### src/rtl/ifetch_wb.sv
// Wishbone classic instruction-fetch master feeding decode through a DEPTH-entry prefetch FIFO.
// Optional bus watchdog is compiled in when IFETCH_WB_TIMEOUT_EN is defined.
module ifetch_wb #(
   parameter logic [31:0] RESET_PC = 32'h0000_1000,
   parameter int          DEPTH    = 4,
   parameter int          TIMEOUT  = 16
) (
   input  logic        clk_i,
   input  logic        rst_ni,
   output logic [31:0] wb_adr_o,
   input  logic [31:0] wb_dat_i,
   input  logic        wb_ack_i,
   output logic        wb_cyc_o,
   output logic        wb_stb_o,
   output logic        wb_we_o,
   output logic        wb_tga_o,
   output logic [1:0]  wb_sel_o,
   input  logic        flush_i,
   input  logic [31:0] flush_pc_i,
   output logic        fetch_valid_o,
   output logic [31:0] fetch_data_o,
   output logic [31:0] fetch_pc_o,
   input  logic        fetch_ready_i,
   output logic        bus_err_o
);
   localparam int AW = $clog2(DEPTH);
   localparam int CW = AW + 1;
   localparam logic [0:0] S_IDLE = 1'b0;
   localparam logic [0:0] S_BUS  = 1'b1;

   logic [0:0]    state_q, state_d;
   logic [31:0]   pc_q, pc_d;
   logic [CW-1:0] count_q, count_d;
   logic [AW-1:0] wr_ptr_q, rd_ptr_q;
   logic [31:0]   data_q [DEPTH];
   logic [31:0]   addr_q [DEPTH];
   logic          in_bus, push, pop, err_w, tmo_hit;
   logic [1:0]    unused_pc_lsb;

   // A flush cycle discards both the ack and any pop.
   assign in_bus        = (state_q == S_BUS);
   assign push          = in_bus && wb_ack_i && !flush_i;
   assign pop           = (count_q != '0) && fetch_ready_i && !flush_i;
   assign unused_pc_lsb = flush_pc_i[1:0];

`ifdef IFETCH_WB_TIMEOUT_EN
   localparam int TW = $clog2(TIMEOUT + 1);
   logic [TW-1:0] tmo_q, tmo_d;
   logic          err_q, err_d;

   assign tmo_hit = in_bus && !wb_ack_i && (tmo_q == TW'(TIMEOUT - 1));

   always_comb begin
      tmo_d = '0;
      err_d = err_q;
      if (flush_i)                  err_d = 1'b0;
      else if (tmo_hit)             err_d = 1'b1;
      else if (in_bus && !wb_ack_i) tmo_d = tmo_q + TW'(1);
   end

   always_ff @(posedge clk_i or negedge rst_ni) begin
      if (!rst_ni) begin
         tmo_q <= '0;
         err_q <= 1'b0;
      end else begin
         tmo_q <= tmo_d;
         err_q <= err_d;
      end
   end

   assign err_w = err_q;
`else
   // Watchdog absent: never fires, a missing ack stalls in BUS.
   assign tmo_hit = (TIMEOUT < 0);
   assign err_w   = 1'b0;
`endif

   always_comb begin
      state_d = state_q;
      pc_d    = pc_q;
      count_d = count_q + CW'(push) - CW'(pop);
      if (flush_i) begin
         state_d = S_IDLE;
         pc_d    = {flush_pc_i[31:2], 2'b00};
         count_d = '0;
      end else begin
         case (state_q)
            S_IDLE: if ((count_q < CW'(DEPTH)) && !err_w) state_d = S_BUS;
            S_BUS: begin
               if (wb_ack_i) begin
                  pc_d = pc_q + 32'd4;
                  if (count_d == CW'(DEPTH)) state_d = S_IDLE;
               end else if (tmo_hit) begin
                  state_d = S_IDLE;
               end
            end
            default: state_d = S_IDLE;
         endcase
      end
   end

   always_ff @(posedge clk_i or negedge rst_ni) begin
      if (!rst_ni) begin
         state_q  <= S_IDLE;
         pc_q     <= RESET_PC;
         count_q  <= '0;
         wr_ptr_q <= '0;
         rd_ptr_q <= '0;
         for (int i = 0; i < DEPTH; i++) begin
            data_q[i] <= '0;
            addr_q[i] <= '0;
         end
      end else begin
         state_q <= state_d;
         pc_q    <= pc_d;
         count_q <= count_d;
         if (flush_i) begin
            wr_ptr_q <= '0;
            rd_ptr_q <= '0;
         end else begin
            if (push) begin
               data_q[wr_ptr_q] <= wb_dat_i;
               addr_q[wr_ptr_q] <= pc_q;
               wr_ptr_q         <= wr_ptr_q + AW'(1);
            end
            if (pop) rd_ptr_q <= rd_ptr_q + AW'(1);
         end
      end
   end

   assign wb_adr_o      = pc_q;
   assign wb_cyc_o      = in_bus;
   assign wb_stb_o      = in_bus;
   assign wb_we_o       = 1'b0;
   assign wb_tga_o      = 1'b1;
   assign wb_sel_o      = 2'b11;
   assign bus_err_o     = err_w;
   assign fetch_valid_o = (count_q != '0);
   assign fetch_data_o  = data_q[rd_ptr_q];
   assign fetch_pc_o    = addr_q[rd_ptr_q];
endmodule
### config.mk
export PLATFORM = ihp-sg13g2
export DESIGN_NAME = ifetch_wb
export DESIGN_NICKNAME = d
export VERILOG_FILES = /design/src/rtl/ifetch_wb.sv
export SDC_FILE = /design/constraint.sdc
export NUM_CORES = 1
export LEC_CHECK = 0
export ABC_AREA = 0
export ABC_CLOCK_PERIOD_IN_PS = 1800
export CAP_MARGIN = 30
export CORE_AREA = 20 20 181 303
export CTS_CLUSTER_SIZE = 4
export DETAILED_ROUTE_END_ITERATION = 10
export DIE_AREA = 0 0 201 323
export DONT_BUFFER_PORTS = 1
export PLACE_DENSITY = 0.73
export SYNTH_ARGS = -nofsm -noshare
export SYNTH_HDL_FRONTEND = slang
export SYNTH_SLANG_ARGS = --single-unit
### constraint.sdc
create_clock -name clk_i -period 1.8 [get_ports clk_i]
set_clock_uncertainty 0.1 [all_clocks]
set_input_delay 0.36 -clock clk_i [delete_from_list [all_inputs] [get_ports clk_i]]
set_output_delay 0.36 -clock clk_i [all_outputs]
set_load 0.01 [all_outputs]
==> results.ini, run 1 <==
[outcome]
status=finished with violations
violations=fanout limit

[routing]
drt-total-wl_mm=43.6
viasPerCell=7.36
vias=7708
drc=0
wl_per_cell_um=41.6
antenna_left=0
drt_iter0_drc=456
first_pass_iters=4

[final_layout]
area_delta_synth_final_pct=17.7
nNetsFinal=1109
num-fill-cells=1891
diodes=0
layout-drive-gt1-share_pct=14.8
layout_commonest_cell=dfrbpq_1
final_cell_mix=285 x dfrbpq_1, 245 x mux2_1, 97 x buf_16
final_util_pct=63.9
fin_cells=1047
register_area_mm2=0.0140
fin_area_mm2=0.0287
multi_input_area_mm2=0.00914

[hold_path]
hold_path_class=in -> reg
holdPathStages=1
holdCritStartpoint=flush_i
whs_endpoint=count_q[1]

[setup_path]
r2r_cells=5
cpPeakStageDelay_ns=0.34
path_max_fanout=8
cpLargestDelayFamily=buffers and inverters
worstPathRequired_ns=1.34
critPathKind=reg -> out
arrival_ns=1.22
crit_path_top_delay_cell=mux4_1
r2r-start=wb_cyc_o
critical_path.cell_chain=buf_4 -> buf_2 -> mux4_1
cp_num_buf_inv=2
start_kind=flip-flop
end_kind=output pin
rrSetupSlack_ns=0.28
r2r-end=data_q[34]

[global_routing]
grt_max_degree=287
grt_usage_pct=8.95
antenna_found_initial=0
grt_pass1_vias=8439
globalRoute.totalOverflow=0
grt_pass1_wl_mm=65.6

[sta]
rsz0062_at_grt=false
setup_viol=0
fmax_mhz=595
max-slew-margin-rel_pct=76.5
worstMarginPinSlew_ns=0.588
slew_violations=0
fin_crit_ns=1.68
hold_violations=0
drv_fanout=1
tns_ns=0
fin_crit_sh_pct=93.4

[floorplan]
rows=74
tap_cells=0
start_util_pct=54.3
die_w_um=201
chipHeight_um=323
core_area_mm2=0.0450
io_pins=173
dieArea_mm2=0.0649

[clocking]
cts_sinks=286
numCtsBuffers=89
ctsLongestPathBuffers=3
cts_hold_repair.buffers=0
root_buffer=buf_16
htreeDepth=4
clk_pin_slew_worst_paths_ns=0.02
cts_tree=done
clk_latency_ns=0.31

[yosys]
netlist_instances=934
synth_cell_types=37
yosys-top-cells-area=dfrbpq_1 57%, mux2_1 18%, mux4_1 9.7%
synth.avg_cell_area_um2=26.1
synth_top_area_cell=dfrbpq_1
syn_area_mm2=0.0244
ys_seq_area_share_pct=57.4
synth_top_area_share_pct=57.4
synth-seq-cells=286
ys_warn_count=1

[place]
dp_cells=949
hpwl_mm=29.9
dpl_cell_area_mm2=0.0243
globalplace.congestion=0.531
io_buffers=0

[power_and_ir_drop]
p_per_area_mw_per_mm2=805
intPower_mw=19.1
finalPower_mw=23.1
p_switching_mw=3.98
p_comb_share_pct=9.8
p_leak_nw=1290
peakVddDrop_v=0.00691
power_frac_clock_pct=45.2
seqPwrFrac_pct=44.9
swShare_pct=17.2

[run]
drv_cap=0

[registers in the layout, summed over array words and instances, names as in the netlist]
| register | count |
|---|---|
| data_q | 128 |
| addr_q | 120 |
| wb_adr_o | 30 |
| count_q | 3 |
| rd_ptr_q | 2 |
| wr_ptr_q | 2 |
| wb_cyc_o | 1 |
[layer usage]
layer | vias up | wire length, um | share of wire, % | global-route usage, %
Metal5 | - | 0 | 0 | 0
Metal1 | 3928 | - | - | -
Metal4 | 0 | 1050 | 2.4 | 0.128
Metal2 | 3663 | 23800 | 55 | 23.0
Metal3 | 117 | 18700 | 43 | 13.5
[worst max path at each step]
| stage | start | endpoint | cells past startpoint |
|---|---|---|---|
| floorplan | wb_ack_i | wb_adr_o[23] | 7 |
| global placement | wb_ack_i | data_q[32] | 5 |
| detailed placement | wb_ack_i | data_q[32] | 5 |
| CTS | rd_ptr_q[0] | fetch_data_o[30] | 3 |
| global route | rd_ptr_q[0] | fetch_pc_o[26] | 3 |
| finish | rd_ptr_q[0] | fetch_data_o[13] | 3 |
[power groups by stage]
stage / registers, mW / logic, mW / clock network, mW
3_5_place_dp: 10.4 / 2.30 / 0
5_1_grt: 10.5 / 2.45 / 10.8
2_1_floorplan: 10.3 / 1.96 / 0
3_3_place_gp: 10.4 / 2.28 / 0
4_1_cts: 10.4 / 2.32 / 10.5
6_report: 10.4 / 2.27 / 10.5
[per-stage QoR]
| step | setup WS, ns | hold slack, ns |
|---|---|---|
| after global placement | 0.169 | 0.208 |
| final | 0.119 | 0.0276 |
| after global routing | 0.0106 | 0.0103 |
| after detailed placement | 0.129 | 0.209 |
| after CTS | 0.0217 | 0.00194 |
| after floorplan | 0.409 | 0.199 |
[synth_stat cells, drive strengths merged]
cell and count:
dfrbpq 286, mux2 249, buf 103, mux4 62
nand2 32, nand3 30, o21ai 26, nor2 19
nand4 16, nor2b 15, or4 11, inv 9
nor4 9, xnor2 8, a21o 7, nor3 7
a22oi 6, and2 6, nand2b 6, a21oi 5
xor2 5, and4 4, nand3b 4, or3 4
and3 2, a221oi 1, tiehi 1, tielo 1
[what timing repair did]
| item | CTS | global route |
|---|---|---|
| endpoints found under the hold margin | 0 | 0 |
| endpoints found under the setup margin | 0 | 17 |
| resized for setup | 0 | 4 |
| setup buffers | 0 | 0 |
[cell families after synthesis]
logic type	Yosys count	synth area share, %
buffers and inverters	112	5.09
and+or+nand+nor	165	6.61
xor gates and xnor gates	13	0.773
other	2	0.0595
muxes	311	28.2
AOI/OAI and AO/OA	45	1.84
DFF	286	57.4
[final cells by class]
class / instances / area share [%]
clock buffer: 97 / 15.3
multi-input combinational: 534 / 31.8
clock inverter: 1 / 0.0253
sequential: 286 / 48.8
tie: 9 / 0.227
timing repair buffer: 111 / 3.69
inverter: 9 / 0.170
[worst register-to-register path, stage delays in order (launching register included)]
cell      delay [ns]
dfrbpq_1        0.21
nand2_2         0.13
nor4_1          0.31
buf_8           0.18
buf_1           0.25
mux2_1          0.23
Note: power is estimated with default switching activity, not from simulation.
==> inputs of run 2 (changes only) <==
Settings changed: CORE_AREA 20 20 181 303 to 20 20 232 235, DIE_AREA 0 0 201 323 to 0 0 252 255.
==> results.ini, run 2 (synthesis gave the netlist of run 1 again) <==
[outcome]
status=finished with violations
violations=hold timing, fanout limit

[final_layout]
diodes=0
nNetsFinal=1167
final_cell_mix=284 x dfrbpq_1, 245 x mux2_1, 96 x buf_16
layout_commonest_cell=dfrbpq_1
area_delta_synth_final_pct=21.3
layout-drive-gt1-share_pct=14.2
largest_reg_flops=128
final_util_pct=66.1
regMostFlops=data_q

[power_and_ir_drop]
peakVddDrop_v=0.00714
seqPwrFrac_pct=44.8
p_leak_nw=1270
swShare_pct=17.3
finalPower_mw=23.2
p_comb_share_pct=10.3
p_switching_mw=4.03
p_per_area_mw_per_mm2=784
power_frac_clock_pct=44.9
intPower_mw=19.2

[sta]
fin_crit_sh_pct=95.0
rsz0062_at_grt=false
fmax_mhz=585
setup_ws_ns=0.0895
fin_crit_ns=1.71
setup_viol=0
worstMarginPinSlew_ns=0.749
max-slew-margin-rel_pct=70.1
tns_ns=0
slew_violations=0
drv_fanout=1
hold_violations=4
whs_ns=-0.0115

[routing]
wl_per_cell_um=40.0
drt_iter0_drc=426
viasPerCell=7.13
vias=7881
drt-total-wl_mm=44.3
drc=0
first_pass_iters=4
antenna_left=0

[setup_path]
cpPeakStageDelay_ns=0.32
crit_path_top_delay_cell=mux4_1
end_kind=output pin
start_kind=flip-flop
cp_num_buf_inv=2
arrival_ns=1.25
critical_path.cell_chain=buf_4 -> buf_2 -> mux4_1
critPathKind=reg -> out
path_max_fanout=6
worstPathRequired_ns=1.34
cpLargestDelayFamily=multiplexers

[clocking]
numCtsBuffers=89
ctsLongestPathBuffers=3
cts_sinks=286
cts_tree=done
htreeDepth=4
root_buffer=buf_8
clk_pin_slew_worst_paths_ns=0.02
clk_latency_ns=0.39

[floorplan]
core_area_mm2=0.0448
io_pins=173
dieArea_mm2=0.0643
die_w_um=252
rows=56
tap_cells=0
start_util_pct=54.5
chipHeight_um=255

[place]
post-place-ws_ns=0.0794
hpwl_mm=28.7
io_buffers=0
globalplace.congestion=0.542

[global_routing]
grt_pass1_wl_mm=66.6
globalRoute.totalOverflow=0
grt_max_degree=287
antenna_found_initial=0
grt_pass1_vias=8578
grt_usage_pct=8.95

[run]
drv_cap=0

[hold_path]
hold_path_class=in -> async

run 2: cell types whose count changed in the layout (fill, tap and decap cells not counted), sizes merged:
cell / delta
dlygate4sd3: +60
buf: -2
run 2: power by group through the flow:
| stage | Sequential, mW | Clock (mW) | Combinational [mW] |
|---|---|---|---|
| finish | 10.4 | 10.4 | 2.39 |
| global route | 10.5 | 10.8 | 2.57 |
| CTS | 10.4 | 10.5 | 2.42 |
| detailed placement | 10.4 | 0 | 2.29 |
| global placement | 10.4 | 0 | 2.27 |
| floorplan | 10.3 | 0 | 1.96 |
run 2: what timing repair did:
action | in CTS | in global routing
hold buffers | 56 | 4
endpoints found under the hold margin | 156 | 6
gates resized for setup | 4 | 1
pin swaps | 0 | 2
setup buffers | 0 | 2
gates cloned | 0 | 0
setup endpoints to repair | 37 | 9
run 2: metrics by stage:
stage	std cells	instance area [um2]
global placement	940	24200
CTS	1095	29500
finish	1105	29600
detailed placement	941	24200
floorplan	941	24500
global route	1105	29600
run 2: worst paths after layout:
kind | startpoint | to | slack, ns | depth (start not counted)
max | rd_ptr_q[0] | fetch_pc_o[21] | 0.09 | 3
min | rst_ni | addr_q[56] | -0.01 | 0
max reg2reg | wb_adr_o[11] | wb_adr_o[31] | 0.16 | 7
min reg2reg | addr_q[82] | addr_q[82] | 0.21 | 1
max in group asynchronous | rst_ni | addr_q[110] | 1.04 | 0
min in group clk_i | flush_i | wb_adr_o[17] | 0.01 | 2
run 2: metal layers:
| metal | GRT usage, % | wire length, um | part of all wire (%) |
|---|---|---|---|
| Metal2 | 22.0 | 23700 | 53 |
| Metal3 | 14.6 | 20300 | 46 |
| Metal4 | 0 | 295 | 0.67 |
| Metal5 | 0 | 0 | 0 |
run 2: final cells by class:
cell class	instances	area, um2
inverter	9	49.0
timing repair buffer	169	1950
sequential	286	14000
clock inverter	1	7.26
multi-input combinational	534	9140
fill	1745	15200
clock buffer	97	4380
tie	9	65.3
==> inputs of run 3 (changes only) <==
Settings changed: ABC_CLOCK_PERIOD_IN_PS 1800 to 1700.
Clock period 1.8 ns to 1.7 ns, I/O delays scaled along.
==> results.ini, run 3 (synthesis gave the netlist of run 1 again) <==
[final_layout]
largest_reg_flops=128
layout-drive-gt1-share_pct=15.0
area_delta_synth_final_pct=22.7
final_cell_mix=284 x dfrbpq_1, 245 x mux2_1, 96 x buf_16
nNetsFinal=1177
diodes=0
layout_commonest_cell=dfrbpq_1
final_util_pct=66.8
fin_cells=1115
fin_area_mm2=0.0300
regMostFlops=data_q

[power_and_ir_drop]
power_frac_clock_pct=44.7
p_switching_mw=4.28
p_per_area_mw_per_mm2=824
intPower_mw=20.4
p_comb_share_pct=10.7
seqPwrFrac_pct=44.6
p_leak_nw=1250
swShare_pct=17.4
peakVddDrop_v=0.0231
finalPower_mw=24.7

[routing]
wirelength_metal2_mm=23.9
wl_metal3_mm=20.5
drc=0
viasPerCell=7.17
antenna_left=0
wl_per_cell_um=40.2
vias=7991
drt_iter0_drc=471
wl_metal4_um=441
drt-total-wl_mm=44.8
first_pass_iters=4

[setup_path]
r2r_cells=5
rrSetupSlack_ns=0.13
cpLargestDelayFamily=multiplexers
end_kind=output pin
cpPeakStageDelay_ns=0.31
crit_path_top_delay_cell=mux4_1
worstPathRequired_ns=1.26
start_kind=flip-flop
cp_num_buf_inv=2
arrival_ns=1.16
critical_path.cell_chain=buf_8 -> buf_4 -> mux4_1
critPathKind=reg -> out
path_max_fanout=6
cp.depth=3
r2r-end=addr_q[67]
r2r-start=wb_cyc_o

[hold_path]
hold_path_class=in -> async

[sta]
worstMarginPinSlew_ns=0.586
whs_ns=-0.0251
setup_ws_ns=0.102
rsz0062_at_grt=true
slew_violations=0
hold_violations=16
tns_ns=0
fin_crit_sh_pct=94.0
fmax_mhz=626
fin_crit_ns=1.60
max-slew-margin-rel_pct=76.6
setup_viol=0
drv_fanout=1

[place]
post-place-ws_ns=0.0279
io_buffers=0
dp_cells=940
dpl_cell_area_mm2=0.0242
hpwl_mm=28.7
globalplace.congestion=0.542

[clocking]
clk_latency_ns=0.40
clk_pin_slew_worst_paths_ns=0.02
ctsLongestPathBuffers=3
cts_sinks=286
htreeDepth=4
cts_tree=done
root_buffer=buf_8
numCtsBuffers=89

[global_routing]
grt_pass1_wl_mm=67.8
grt_pass1_vias=8820
grt_max_degree=287
antenna_found_initial=0
globalRoute.totalOverflow=0
grt_usage_pct=9.09

[floorplan]
start_util_pct=54.5
io_pins=173
core_area_mm2=0.0448
chipHeight_um=255
die_w_um=252
rows=56
tap_cells=0
dieArea_mm2=0.0643

[run]
drv_cap=0

[outcome]
status=finished with violations
violations=hold timing, fanout limit

[run 3: cell types whose count changed in the layout (fill, tap and decap cells not counted), sizes merged]
cell and delta:
buf +5, dlygate4sd3 +5
[run 3: layer usage]
metal / vias up / global-route usage [%] / part of all wire [%]
Metal5: - / 0 / 0
Metal4: 0 / 0 / 0.98
Metal3: 83 / 14.8 / 46
Metal2: 3858 / 22.5 / 53
Metal1: 4050 / - / -
[run 3: power by group through the flow]
stage          logic (mW)  registers (mW)  clock network [mW]
2_1_floorplan        2.08            10.9                   0
3_3_place_gp         2.40            11.0                   0
3_5_place_dp         2.42            11.0                   0
4_1_cts              2.63            11.0                11.1
5_1_grt              2.83            11.1                11.4
6_report             2.63            11.0                11.0
[run 3: cell type report]
cell class / count / area (um2)
Clock inverter: 1 / 7.26
Multi-Input combinational cell: 534 / 9140
Tie cell: 9 / 65.3
Inverter: 9 / 49.0
Sequential cell: 286 / 14000
Timing Repair Buffer: 179 / 2300
Fill cell: 1751 / 14900
Clock buffer: 97 / 4380
[run 3: worst max-delay path by stage]
stage                      from              end  slack (ns)
global placement       wb_ack_i       addr_q[67]        0.05
floorplan           wb_adr_o[3]     wb_adr_o[23]        0.32
CTS                 rd_ptr_q[0]  fetch_data_o[1]       -0.01
finish              rd_ptr_q[0]   fetch_pc_o[19]        0.10
global route        rd_ptr_q[0]   fetch_pc_o[19]       -0.02
detailed placement     wb_ack_i       data_q[75]        0.03
[run 3: repair_timing]
action / CTS / global route
resized for setup: 25 / 12
hold buffers: 61 / 4
endpoints found under the setup margin: 60 / 60
setup buffers: 0 / 9
pin swaps: 0 / 0
endpoints found under the hold margin: 163 / 6
